## src/rtl/btn_debounce_pkg.sv

```systemverilog
// Shared debounce defaults: sample prescale for the 50 MHz board and for simulation, stability depth.
// Also provides the counter-width helper used by the prescaler and the per-bit filters.
package btn_debounce_pkg;

  localparam int PRESCALE_BOARD = 1000;  // 20 us sample period at 50 MHz
  localparam int PRESCALE_SIM   = 1;
  localparam int STABLE_DEFAULT = 4;

  // Bits needed to hold 0..n-1, never less than one.
  function automatic int cnt_width(input int n);
    return (n <= 1) ? 1 : $clog2(n);
  endfunction

endpackage

```

## src/rtl/btn_debounce_db_cell.sv

```systemverilog
// One input bit: 2-flop sync, tick-gated stability filter, edge pulses, sticky press latch.
// Latency: 2 clk sync + STABLE ticks; no backpressure, pulses are fire-and-forget.
module db_cell
  import btn_debounce_pkg::*;
#(
  parameter int STABLE = STABLE_DEFAULT
) (
  input  logic clk,
  input  logic reset,
  input  logic tick,
  input  logic raw,
  input  logic clr,
  output logic level,
  output logic press,
  output logic rel,
  output logic sticky
);

  localparam int            CW       = cnt_width(STABLE);
  localparam logic [CW-1:0] CNT_LAST = CW'(STABLE - 1);

  logic          s1;
  logic          s2;
  logic [CW-1:0] cnt;

  always_ff @(posedge clk or posedge reset) begin
    if (reset) begin
      s1     <= 1'b0;
      s2     <= 1'b0;
      cnt    <= '0;
      level  <= 1'b0;
      press  <= 1'b0;
      rel    <= 1'b0;
      sticky <= 1'b0;
    end else begin
      s1    <= raw;
      s2    <= s1;
      press <= 1'b0;
      rel   <= 1'b0;
      if (tick) begin
        if (s2 == level) begin
          cnt <= '0;
        end else if (cnt == CNT_LAST) begin
          level <= s2;
          cnt   <= '0;
          press <= s2;
          rel   <= ~s2;
        end else begin
          cnt <= cnt + CW'(1);
        end
      end
      // A press in flight outranks a simultaneous clear so no press is lost.
      if (press) begin
        sticky <= 1'b1;
      end else if (clr) begin
        sticky <= 1'b0;
      end
    end
  end

endmodule

```

## src/rtl/btn_debounce.sv

```systemverilog
// Debounces WIDTH raw buttons for PORTI; shared prescaler drives one sample tick for all bits.
// Latency: 2 clk + wait to next tick + (STABLE-1) ticks; no backpressure.
module btn_debounce
  import btn_debounce_pkg::*;
#(
  parameter int WIDTH    = 32,
  parameter int PRESCALE = PRESCALE_BOARD,
  parameter int STABLE   = STABLE_DEFAULT
) (
  input  logic             clk,
  input  logic             reset,
  input  logic [WIDTH-1:0] btn_raw,
  input  logic [WIDTH-1:0] clr,
  output logic [WIDTH-1:0] btn_o,
  output logic [WIDTH-1:0] press_p,
  output logic [WIDTH-1:0] release_p,
  output logic [WIDTH-1:0] sticky,
  output logic             tick_o
);

  localparam int             PCW     = cnt_width(PRESCALE);
  localparam logic [PCW-1:0] PC_LAST = PCW'(PRESCALE - 1);

  logic [PCW-1:0] pc;

  // tick_o is registered off the terminal count, so it trails pc by one cycle.
  always_ff @(posedge clk or posedge reset) begin
    if (reset) begin
      pc     <= '0;
      tick_o <= 1'b0;
    end else begin
      tick_o <= (pc == PC_LAST);
      pc     <= (pc == PC_LAST) ? '0 : pc + PCW'(1);
    end
  end

  for (genvar i = 0; i < WIDTH; i++) begin : g_cell
    db_cell #(
      .STABLE (STABLE)
    ) u_cell (
      .clk    (clk),
      .reset  (reset),
      .tick   (tick_o),
      .raw    (btn_raw[i]),
      .clr    (clr[i]),
      .level  (btn_o[i]),
      .press  (press_p[i]),
      .rel    (release_p[i]),
      .sticky (sticky[i])
    );
  end

endmodule

```

## config.mk

```make
export PLATFORM = asap7
export DESIGN_NAME = btn_debounce
export DESIGN_NICKNAME = d
export VERILOG_FILES = /design/src/rtl/btn_debounce_pkg.sv /design/src/rtl/btn_debounce_db_cell.sv /design/src/rtl/btn_debounce.sv
export SDC_FILE = /design/constraint.sdc
export NUM_CORES = 1
export LEC_CHECK = 0
export BUFFER_PORTS_ARGS = -buffer_cell BUFx2_ASAP7_75t_R
export CORE_UTILIZATION = 58
export CORNER = TC
export CTS_CLUSTER_DIAMETER = 30
export DETAILED_ROUTE_END_ITERATION = 8
export HOLD_SLACK_MARGIN = 6.0
export PLACE_DENSITY = 0.82
export SLEW_MARGIN = 10
export SYNTH_ARGS = -nofsm -noshare
export SYNTH_HDL_FRONTEND = slang
export SYNTH_HIERARCHICAL = 1
export SYNTH_MINIMUM_KEEP_SIZE = 0
export SYNTH_SLANG_ARGS = --single-unit
```

## constraint.sdc

```tcl
# times in ps, capacitances in fF
create_clock -name clk -period 750 [get_ports clk]
set_input_delay 150 -clock clk [delete_from_list [all_inputs] [get_ports clk]]
set_output_delay 150 -clock clk [all_outputs]
set_load 1 [all_outputs]
```

==> run_results.csv, run 1 <==
group,metric,value,unit
hold_path,whs_endpoint,"g_cell[15].u_cell/s2",
critical_path,criticalPathCategory,"register to output port",
synthesis,yosysSeqAreaShare,61.1,%
synthesis,synth_common_cells,"INVx1 (293), DFFASRHQNx1 (267), AND3x2 (96), OAI21x1 (68), OR3x1 (68)",
detailed_routing,vias,10500,
detailed_routing,top_layer,"M5",
detailed_routing,m3_length,1350,µm
timing,fmax,2260,MHz
cts,cts.clk_slew.worst_paths,16,ps
floorplanning,die_height,18.9,µm
detailed_routing,drt-m2-wl,908,µm
synthesis,synth.most_common_cell,"INVx1",
hold_path,hold_class,"register to register",
critical_path,r2r_end,"g_cell[2].u_cell/cnt[0]",
timing,tightest_slew,196,ps
timing,finalClockSkew,7.48,ps
global_routing,grt_pass1_vias,9876,
detailed_routing,vias_per_cell,6.25,
floorplanning,core_area,282,µm²
floorplanning,io_pins,195,
cts,numCtsBuffers,31,
synthesis,synth_comb_area_leader,"compound AO/OA/AOI/OAI gates",
synthesis,synth-simple-area-share,12.2,%
final_layout,n_fill_cell,1350,
detailed_routing,wire_per_inst,1.59,µm
cts,cts_setup_buffers,0,
cts,clock_latency,101,ps
timing,setup_tns,0,ps
detailed_routing,drtIter0Drc,261,
pwr,p_per_area,3150,nW/µm²
synthesis,syn_area,166,µm²
place,hpwlAfterDp,2010,µm
critical_path,r2r_setup_slack,392,ps
synthesis,ys_warn_count,64,
synthesis,synth_top_area_share,61.1,%
cts,cts.sinks,267,
synthesis,synth.avg_cell_area,0.155,µm²
global_routing,grt_first_pass_wirelength,4520,µm
detailed_routing,drtPass1Iterations,4,
synthesis,ys_ff_latch,267,
final_layout,insertedDiodeCount,0,
final_layout,syn_to_final_growth,21.8,%
timing,fin_ws,307,ps
pwr,power.leakage,145,nW
critical_path,endpoint_kind,"output port",
synthesis,synthArstFlopShare,100,%
detailed_routing,route.detailed.drc,0,
timing,period_share,59.0,%
detailed_routing,ant_nets,0,
hold_path,hp-start,"g_cell[15].u_cell/s1",
job,maxCapViolCount,0,
timing,finalHoldViolations,0,
synthesis,ys.flop_type,"DFFASRHQNx1",
place,placedCellCount,1622,
place,placed_cell_area,194,µm²
global_routing,grt_usage,9.15,%
critical_path,reg2regPathDepth,5,
floorplanning,start_util,58.7,%
critical_path,r2r-start,"tick_o",
floorplanning,dieArea,357,µm²
final_layout,nNetsFinal,1597,
timing,relSlewSlack,38.8,%
cts,postCtsHoldBufs,0,
critical_path,critPathLaunchType,"register",
place,gp_congestion,0.565,
critical_path,cp_max_fo,77,
status,status,"complete, no violations",
detailed_routing,wl_m4,296,µm
cts,cts-root-buf,"BUFx4",
global_routing,grt_max_degree,86,
final_layout,final_cells,1677,
final_layout,drive_gt1_share,29.2,%
detailed_routing,wl,2670,µm
synthesis,yosys.area.top_type,"DFFASRHQNx1",
timing,maxSlewViolCount,0,
cts,clockBufferDepth,3,
synthesis,synth_cell_types,23,
synthesis,synth-xor-area-share,3.57,%
floorplanning,die_w,18.9,µm
synthesis,yosys-top-cells-area,"DFFASRHQNx1 (61%), INVx1 (7.7%), AND3x2 (5.9%), OAI21x1 (4.8%), OA21x2 (4.0%)",
synthesis,syn_inst,1070,
cts,htree_num_levels,1,
synthesis,synth_fa_ha_area_share,0,%
hold_path,hold_depth,1,
timing,hold_ws,41.8,ps
timing,setup_viol,0,
cts,cts_tree,"done",
floorplanning,rows,62,
place,io_buffer_count,194,
global_routing,grt-ovfl-total,0,
timing,rsz0062_at_grt,"false",
critical_path,worstPathArrival,293,ps
critical_path,required,600,ps
final_layout,final_area,202,µm²
synthesis,synth-compound-area-share,13.1,%
pwr,peakVddDrop,0.00157,V
timing,fin_crit,443,ps
place,place_ws,412,ps
cts,cts-resized-gates,0,
layout by cell type (no fill, tap or decap), drive strengths merged:
cell type | Yosys | final
AOI21 | 32 | 32
AND3 | 97 | 97
OR3 | 68 | 68
INV | 325 | 326
NAND2 | 1 | 1
OR5 | 2 | 2
DFFASRHQN | 267 | 267
BUF | 1 | 249
OAI21 | 68 | 68
NOR2 | 1 | 1
AND2 | 2 | 2
OA211 | 4 | 4
OR2 | 1 | 1
NOR3 | 1 | 1
OA21 | 65 | 65
AO21 | 33 | 33
OR4 | 35 | 35
XOR2 | 1 | 1
TIEHI | 33 | 267
XNOR2 | 33 | 33
routing by layer:
layer  track usage (%)  vias up
M1                   -     3926
M2                20.8     5696
M3                18.8      719
M4                2.80      142
M5                2.75        0
M6                   0        0
M7                   0        -
where the power goes:
part,total (mW),switching [mW],internal (mW),leakage [nW]
logic,0.0358,0.0256,0.0101,93.9
clock network,0.338,0.141,0.197,10.6
registers,0.262,0.00387,0.258,40.2
total,0.636,0.171,0.465,145
final cells by class:
type | instances | area, µm² | share of cell area (%)
multi-input cells | 444 | 47.8 | 23.7
tie cells | 267 | 11.7 | 5.79
inverters | 325 | 15.2 | 7.53
clock buffers | 54 | 7.96 | 3.94
well taps | 124 | 3.62 | 1.79
clock inverters | 1 | 0.102 | 0.0506
flip-flops and latches | 267 | 101 | 50.1
repair buffers | 195 | 14.3 | 7.08
worst max-delay path, cell delays in order (launching register included):
cell	delay, ps
DFFASRHQNx1	68
INVx4	56
BUFx2	45
how the worst max path moves through the flow:
stage          startpoint                       to  slack, ps  cells after the start
3_5_place_dp       tick_o  g_cell[5].u_cell/cnt[1]        412                      5
2_1_floorplan      tick_o   g_cell[0].u_cell/press         66                      3
3_3_place_gp       tick_o  g_cell[9].u_cell/cnt[0]        418                      5
5_1_grt            tick_o                   tick_o        293                      2
6_report           tick_o                   tick_o        307                      2
4_1_cts            tick_o                   tick_o        306                      2
state kept, by name, summed over array words and instances, names as in the netlist:
register / count
g_cell.u_cell/rel: 32
g_cell.u_cell/cnt: 64
g_cell.u_cell/s1: 32
g_cell.u_cell/level: 32
pc: 10
tick_o: 1
g_cell.u_cell/s2: 32
g_cell.u_cell/sticky: 32
g_cell.u_cell/press: 32
cell families (layout without fill, tap and decap cells):
family | after synthesis | in the layout
AOI/OAI and AO/OA | 202 | 202
xor gates and xnor gates | 34 | 34
buffers and inverters | 326 | 575
DFF | 267 | 267
other | 33 | 267
and+or+nand+nor | 208 | 208
through the flow:
| stage | total power [mW] | util [%] |
|---|---|---|
| 2_1_floorplan | 0.293 | - |
| 3_3_place_gp | 0.303 | 68.7 |
| 3_5_place_dp | 0.303 | 68.7 |
| 4_1_cts | 0.639 | 71.6 |
| 5_1_grt | 0.657 | 71.6 |
| 6_report | 0.636 | 71.6 |
Power figures use the tool's default switching activity.
==> run 2: changes to the inputs <==
--- a/config.mk
+++ b/config.mk
@@ -5,13 +5,14 @@
 export SDC_FILE = /design/constraint.sdc
 export NUM_CORES = 1
 export LEC_CHECK = 0
+export ABC_AREA = 1
 export BUFFER_PORTS_ARGS = -buffer_cell BUFx2_ASAP7_75t_R
-export CORE_UTILIZATION = 58
+export CORE_UTILIZATION = 53
 export CORNER = TC
 export CTS_CLUSTER_DIAMETER = 30
 export DETAILED_ROUTE_END_ITERATION = 8
 export HOLD_SLACK_MARGIN = 6.0
-export PLACE_DENSITY = 0.82
+export PLACE_DENSITY = 0.79
 export SLEW_MARGIN = 10
 export SYNTH_ARGS = -nofsm -noshare
 export SYNTH_HDL_FRONTEND = slang
==> constraint.sdc (replaced) <==
# times in ps, capacitances in fF
create_clock -name clk -period 404 [get_ports clk]
set_input_delay 80.8 -clock clk [delete_from_list [all_inputs] [get_ports clk]]
set_output_delay 80.8 -clock clk [all_outputs]
set_load 1 [all_outputs]
==> run 2 against run 1 <==
  * Largest cell class unchanged
  * Sequential power grew 87%
  * Critical path type unchanged
  * Final cell count rose by 8.9%
  * Sequential share of layout area down 6.5 points
  * Total power up 92%
  * Synthesized area grew 15%
  * Routed wire length up 5.4%
==> run_results.csv, run 2 <==
group,metric,value,unit
synthesis,synth_common_cells,"DFFASRHQNx1 (267), INVx1 (166), NOR2x2 (132), OAI21x1 (98), AOI21x1 (68)",
detailed_routing,drtIter0Drc,193,
hold_path,hp-start,"clr[0]",
place,gp_congestion,0.568,
cts,cts-resized-gates,0,
timing,hold_ws,13.9,ps
timing,finalClockSkew,6.95,ps
synthesis,ys_ff_latch,267,
final_layout,nNetsFinal,1732,
synthesis,yosys.area.top_type,"DFFASRHQNx1",
timing,setup_tns,0,ps
timing,period_share,82.4,%
detailed_routing,ant_nets,0,
floorplanning,die_w,20.9,µm
detailed_routing,route.detailed.drc,0,
cts,cts_tree,"done",
pwr,power.leakage,184,nW
detailed_routing,vias_per_cell,5.73,
status,status,"complete, no violations",
cts,postCtsHoldBufs,99,
place,placedCellCount,1648,
final_layout,final_cells,1827,
floorplanning,io_pins,195,
global_routing,grt_max_degree,34,
synthesis,synthArstFlopShare,100,%
critical_path,critPathLaunchType,"register",
job,maxCapViolCount,0,
detailed_routing,wire_per_inst,1.54,µm
critical_path,required,323,ps
floorplanning,dieArea,439,µm²
timing,finalHoldViolations,0,
detailed_routing,drtPass1Iterations,3,
synthesis,yosys-top-cells-area,"DFFASRHQNx1 (53%), NOR2x2 (10%), OAI21x1 (6.0%), AND2x4 (4.9%), AOI21x1 (4.2%)",
synthesis,yosysSeqAreaShare,53.2,%
hold_path,hold_depth,3,
critical_path,reg2regPathDepth,6,
place,placed_cell_area,215,µm²
hold_path,whs_endpoint,"g_cell[0].u_cell/sticky",
critical_path,endpoint_kind,"output port",
cts,cts.sinks,267,
timing,setup_viol,0,
critical_path,cp_max_fo,29,
floorplanning,core_area,352,µm²
floorplanning,die_height,20.9,µm
final_layout,final_common_cell,"BUFx2",
place,hpwlAfterDp,2090,µm
final_layout,top_register,"g_cell.u_cell/cnt",
final_layout,insertedDiodeCount,0,
detailed_routing,vias,10500,
final_layout,final_area,232,µm²
critical_path,worstPathArrival,252,ps
global_routing,grt_first_pass_wirelength,4750,µm
global_routing,grt-ovfl-total,0,
synthesis,syn_inst,1108,
cts,numCtsBuffers,34,
pwr,p_per_area,5260,nW/µm²
hold_path,hold_class,"input port to register",
timing,fmax,3000,MHz
floorplanning,start_util,54.0,%
cts,clock_latency,94,ps
place,io_buffer_count,194,
pwr,power,1.22,mW
synthesis,synth_top_area_share,53.2,%
timing,rsz0062_at_grt,"false",
synthesis,synth.most_common_cell,"DFFASRHQNx1",
cts,htree_num_levels,2,
detailed_routing,wl,2810,µm
critical_path,criticalPathCategory,"register to output port",
global_routing,grt_pass1_vias,10300,
pwr,peakVddDrop,0.00192,V
cts,clockBufferDepth,3,
timing,tightest_slew,158,ps
timing,maxSlewViolCount,0,
final_layout,largest_register_ff_count,64,
timing,fin_crit,333,ps
cts,cts-root-buf,"BUFx4",
detailed_routing,drt-m2-wl,976,µm
detailed_routing,m3_length,1450,µm
floorplanning,rows,69,
final_layout,drive_gt1_share,44.2,%
critical_path,r2r-start,"tick_o",
synthesis,synth.avg_cell_area,0.172,µm²
final_layout,syn_to_final_growth,22.0,%
timing,relSlewSlack,50.8,%
synthesis,ys_warn_count,64,
final_layout,layout_common_cells,"BUFx2 (327), DFFASRHQNx1 (267), TIEHIx1 (267)",
synthesis,syn_area,190,µm²
critical_path,r2r_end,"g_cell[19].u_cell/cnt[1]",
critical_path,r2r_setup_slack,125,ps
global_routing,grt_usage,8.07,%
synthesis,synth_cell_types,22,
synthesis,ys.flop_type,"DFFASRHQNx1",
cts,cts.clk_slew.worst_paths,15,ps
cts,cts_setup_buffers,0,
detailed_routing,wl_m4,253,µm
## run 2: cell types whose count changed in the layout (fill, tap and decap cells not counted), sizes merged, moves of 62 or more
cell / delta
NOR2: +135
BUF: +129
AND3: -96
NAND2: +68
OR3: -68
AND2: +64
OA21: -64
INV: -62
## run 2: kinds of logic after synthesis
group           synth area share (%)
compound gates                  10.3
xor+xnor                        3.03
buf+inv                         9.98
flops                           53.2
other cells                    0.759
simple gates                    22.7
## run 2: layout make-up
class                      count  area, µm²
clock buffer                  58       8.54
clock inverter                 1     0.0875
fill                        1560        120
inverter                     263       14.4
multi-input combinational    513       68.6
sequential                   267        101
tap                          138       4.02
tie                          267       11.7
timing repair buffer         320       23.6
## run 2: power by group
group	leakage, nW	internal [mW]	total (mW)	switching, mW
clock network	11.3	0.393	0.661	0.268
logic	133	0.0245	0.0699	0.0453
registers	40.2	0.479	0.490	0.0108
## run 2: layer usage
layer	global-route usage (%)	part of all wire, %
M2	17.2	35
M3	17.1	52
M4	2.73	9.0
M5	2.56	4.6
M6	0	0
M7	0	0
## run 2: how the worst max path moves through the flow
stage / start / endpoint / slack (ps) / depth (start not counted)
2_1_floorplan: tick_o / g_cell[0].u_cell/cnt[1] / 64 / 6
4_1_cts: tick_o / tick_o / 63 / 2
6_report: tick_o / tick_o / 71 / 2
3_3_place_gp: tick_o / g_cell[3].u_cell/cnt[1] / 130 / 6
5_1_grt: tick_o / tick_o / 54 / 2
3_5_place_dp: tick_o / g_cell[19].u_cell/cnt[1] / 125 / 6
## run 2: metrics by stage
step | util [%] | worst slack (ps)
final | 65.9 | 71.0
after global routing | 65.9 | 54.4
after CTS | 65.5 | 62.7
after detailed placement | 61.0 | 125
after global placement | 61.0 | 130
after floorplan | - | 64.1
## run 2: critical path: stages, from the launching register on
cell and delay, ps:
DFFASRHQNx1 67, INVx4 49, BUFx2 39
==> run 3: changes to the inputs <==
--- a/config.mk
+++ b/config.mk
@@ -7,12 +7,12 @@
 export LEC_CHECK = 0
 export ABC_AREA = 1
 export BUFFER_PORTS_ARGS = -buffer_cell BUFx2_ASAP7_75t_R
-export CORE_UTILIZATION = 53
+export CORE_UTILIZATION = 59
 export CORNER = TC
 export CTS_CLUSTER_DIAMETER = 30
 export DETAILED_ROUTE_END_ITERATION = 8
 export HOLD_SLACK_MARGIN = 6.0
-export PLACE_DENSITY = 0.79
+export PLACE_DENSITY = 0.83
 export SLEW_MARGIN = 10
 export SYNTH_ARGS = -nofsm -noshare
 export SYNTH_HDL_FRONTEND = slang
==> constraint.sdc (replaced) <==
# times in ps, capacitances in fF
create_clock -name clk -period 330 [get_ports clk]
set_input_delay 66 -clock clk [delete_from_list [all_inputs] [get_ports clk]]
set_output_delay 66 -clock clk [all_outputs]
set_load 1 [all_outputs]
==> run 3 against run 2 <==
  * Sequential share of layout area decreased by 1.0 points
  * Register-to-register slack lost 51 ps
  * Critical path depth did not move
  * First-iteration DRC count decreased by 37%
  * Combinational power rose by 36%
  * Design area up 2.4%
  * Clock power rose by 22%
  * Via count is 5.0% higher
==> run_results.csv, run 3 (same netlist as run 2, synthesis figures left out) <==
group,metric,value,unit
pwr,p_sw_share,26.9,%
cts,clock_latency,102,ps
floorplanning,io_pins,195,
final_layout,final_common_cell,"BUFx2",
final_layout,multi_input_area,68.6,µm²
place,placed_cell_area,215,µm²
status,status,"complete, no violations",
final_layout,drive_gt1_share,46.6,%
critical_path,cp_num_buf_inv,2,
global_routing,grt_first_pass_wirelength,5190,µm
critical_path,criticalPathCategory,"register to output port",
final_layout,syn_to_final_growth,25.0,%
place,hpwlAfterDp,2120,µm
final_layout,top_register,"g_cell.u_cell/cnt",
floorplanning,rows,66,
cts,numCtsBuffers,31,
timing,maxSlewViolCount,0,
timing,finalHoldViolations,0,
floorplanning,dieArea,398,µm²
final_layout,final_cells,1896,
detailed_routing,wire_per_inst,1.61,µm
hold_path,hold_depth,4,
cts,cts-resized-gates,0,
floorplanning,start_util,59.5,%
timing,fin_crit,310,ps
timing,setup_viol,0,
pwr,pwr-share-clk,53.7,%
cts,clockBufferDepth,3,
critical_path,r2r_setup_slack,74,ps
critical_path,slowest_stage,"DFFASRHQNx1",
place,place_ws,64.8,ps
critical_path,crit_chain,"INVx8, BUFx2",
cts,cts-root-buf,"BUFx4",
final_layout,largest_register_ff_count,64,
pwr,p_seq_share,39.9,%
critical_path,r2r_end,"g_cell[25].u_cell/cnt[1]",
place,io_buffer_count,194,
cts,cts.sinks,267,
pwr,power.leakage,193,nW
cts,cts.clk_slew.worst_paths,17,ps
hold_path,hold_class,"input port to register",
critical_path,r2r-start,"tick_o",
critical_path,critPathLaunchType,"register",
cts,cts_tree,"done",
timing,fmax,3230,MHz
detailed_routing,drtPass1Iterations,4,
timing,setup_tns,0,ps
detailed_routing,wl,3060,µm
cts,htree_num_levels,1,
critical_path,worstPathArrival,244,ps
hold_path,whs_endpoint,"g_cell[31].u_cell/s1",
global_routing,grt_usage,9.56,%
detailed_routing,drtIter0Drc,122,
timing,period_share,93.8,%
place,placedCellCount,1643,
place,gp_congestion,0.545,
detailed_routing,ant_nets,0,
pwr,peakVddDrop,0.00232,V
critical_path,reg2regPathDepth,6,
floorplanning,core_area,319,µm²
final_layout,nNetsFinal,1806,
job,maxCapViolCount,0,
detailed_routing,vias_per_cell,5.80,
final_layout,n_fill_cell,1293,
detailed_routing,route.detailed.drc,0,
critical_path,endpoint_kind,"output port",
detailed_routing,vias,11000,
global_routing,grt-ovfl-total,0,
final_layout,final_area,238,µm²
timing,rsz0062_at_grt,"false",
pwr,internal-power,1.10,mW
pwr,power,1.50,mW
timing,hold_ws,14.5,ps
final_layout,seqCellArea,101,µm²
hold_path,hp-start,"btn_raw[31]",
timing,fin_ws,20.5,ps
critical_path,required,264,ps
pwr,combPwrFrac,6.3,%
timing,finalClockSkew,7.44,ps
final_layout,layout_common_cells,"BUFx2 (396), DFFASRHQNx1 (267), TIEHIx1 (267)",
pwr,p_per_area,6310,nW/µm²
global_routing,grt_max_degree,34,
pwr,switchingPower,0.403,mW
critical_path,cp_max_fo,13,
critical_path,crit_family,"flip-flops",
critical_path,slowest_delay,82,ps
timing,tightest_slew,162,ps
final_layout,final_util,74.4,%
timing,relSlewSlack,49.2,%
final_layout,insertedDiodeCount,0,
floorplanning,die_height,20.0,µm
global_routing,grt_pass1_vias,11000,
floorplanning,die_w,20.0,µm
run 3: cell types whose count changed in the layout (fill, tap and decap cells not counted):
cell,previous run,this run
BUFx2,327,396
INVx6,0,1
INVx3,32,34
BUFx10,3,5
BUFx3,2,5
INVx8,0,1
BUFx4,5,3
BUFx6f,4,3
run 3: layer usage:
metal,vias up,wire length (µm),track usage (%)
M1,4219,-,-
M2,6083,1010,20.5
M3,559,1650,21.4
M4,138,283,2.47
M5,0,115,2.14
M6,0,0,0
M7,-,0,0
run 3: power groups by stage:
stage | clock network, mW | registers, mW | logic, mW
floorplan | 0 | 0.612 | 0.0395
global placement | 0 | 0.613 | 0.0598
detailed placement | 0 | 0.614 | 0.0605
CTS | 0.814 | 0.600 | 0.0920
global route | 0.845 | 0.600 | 0.101
finish | 0.807 | 0.600 | 0.0948
run 3: timing repair:
item	in CTS	in global routing
setup buffers	2	0
hold buffers	192	0
endpoints found under the hold margin	64	0
setup endpoints to repair	1	0
run 3: cell type report:
class | instances | share of cell area, %
clock buffer | 54 | 3.50
timing repair inverter | 2 | 0.0736
multi-input combinational | 513 | 28.9
timing repair buffer | 395 | 12.3
tap | 132 | 1.62
tie | 267 | 4.91
inverter | 263 | 6.07
clock inverter | 3 | 0.110
sequential | 267 | 42.6
run 3: how the worst max path moves through the flow:
stage,start,endpoint,slack (ps),cells after the start
finish,tick_o,tick_o,20,2
floorplan,tick_o,g_cell[0].u_cell/cnt[1],75,6
detailed placement,tick_o,g_cell[12].u_cell/cnt[1],65,6
global placement,tick_o,g_cell[20].u_cell/level,60,5
CTS,tick_o,tick_o,17,2
global route,tick_o,tick_o,8,2
run 3: worst min-delay path, cell delays in order:
cell	delay (ps)
BUFx2	15
BUFx2	17
BUFx2	17
BUFx2	17
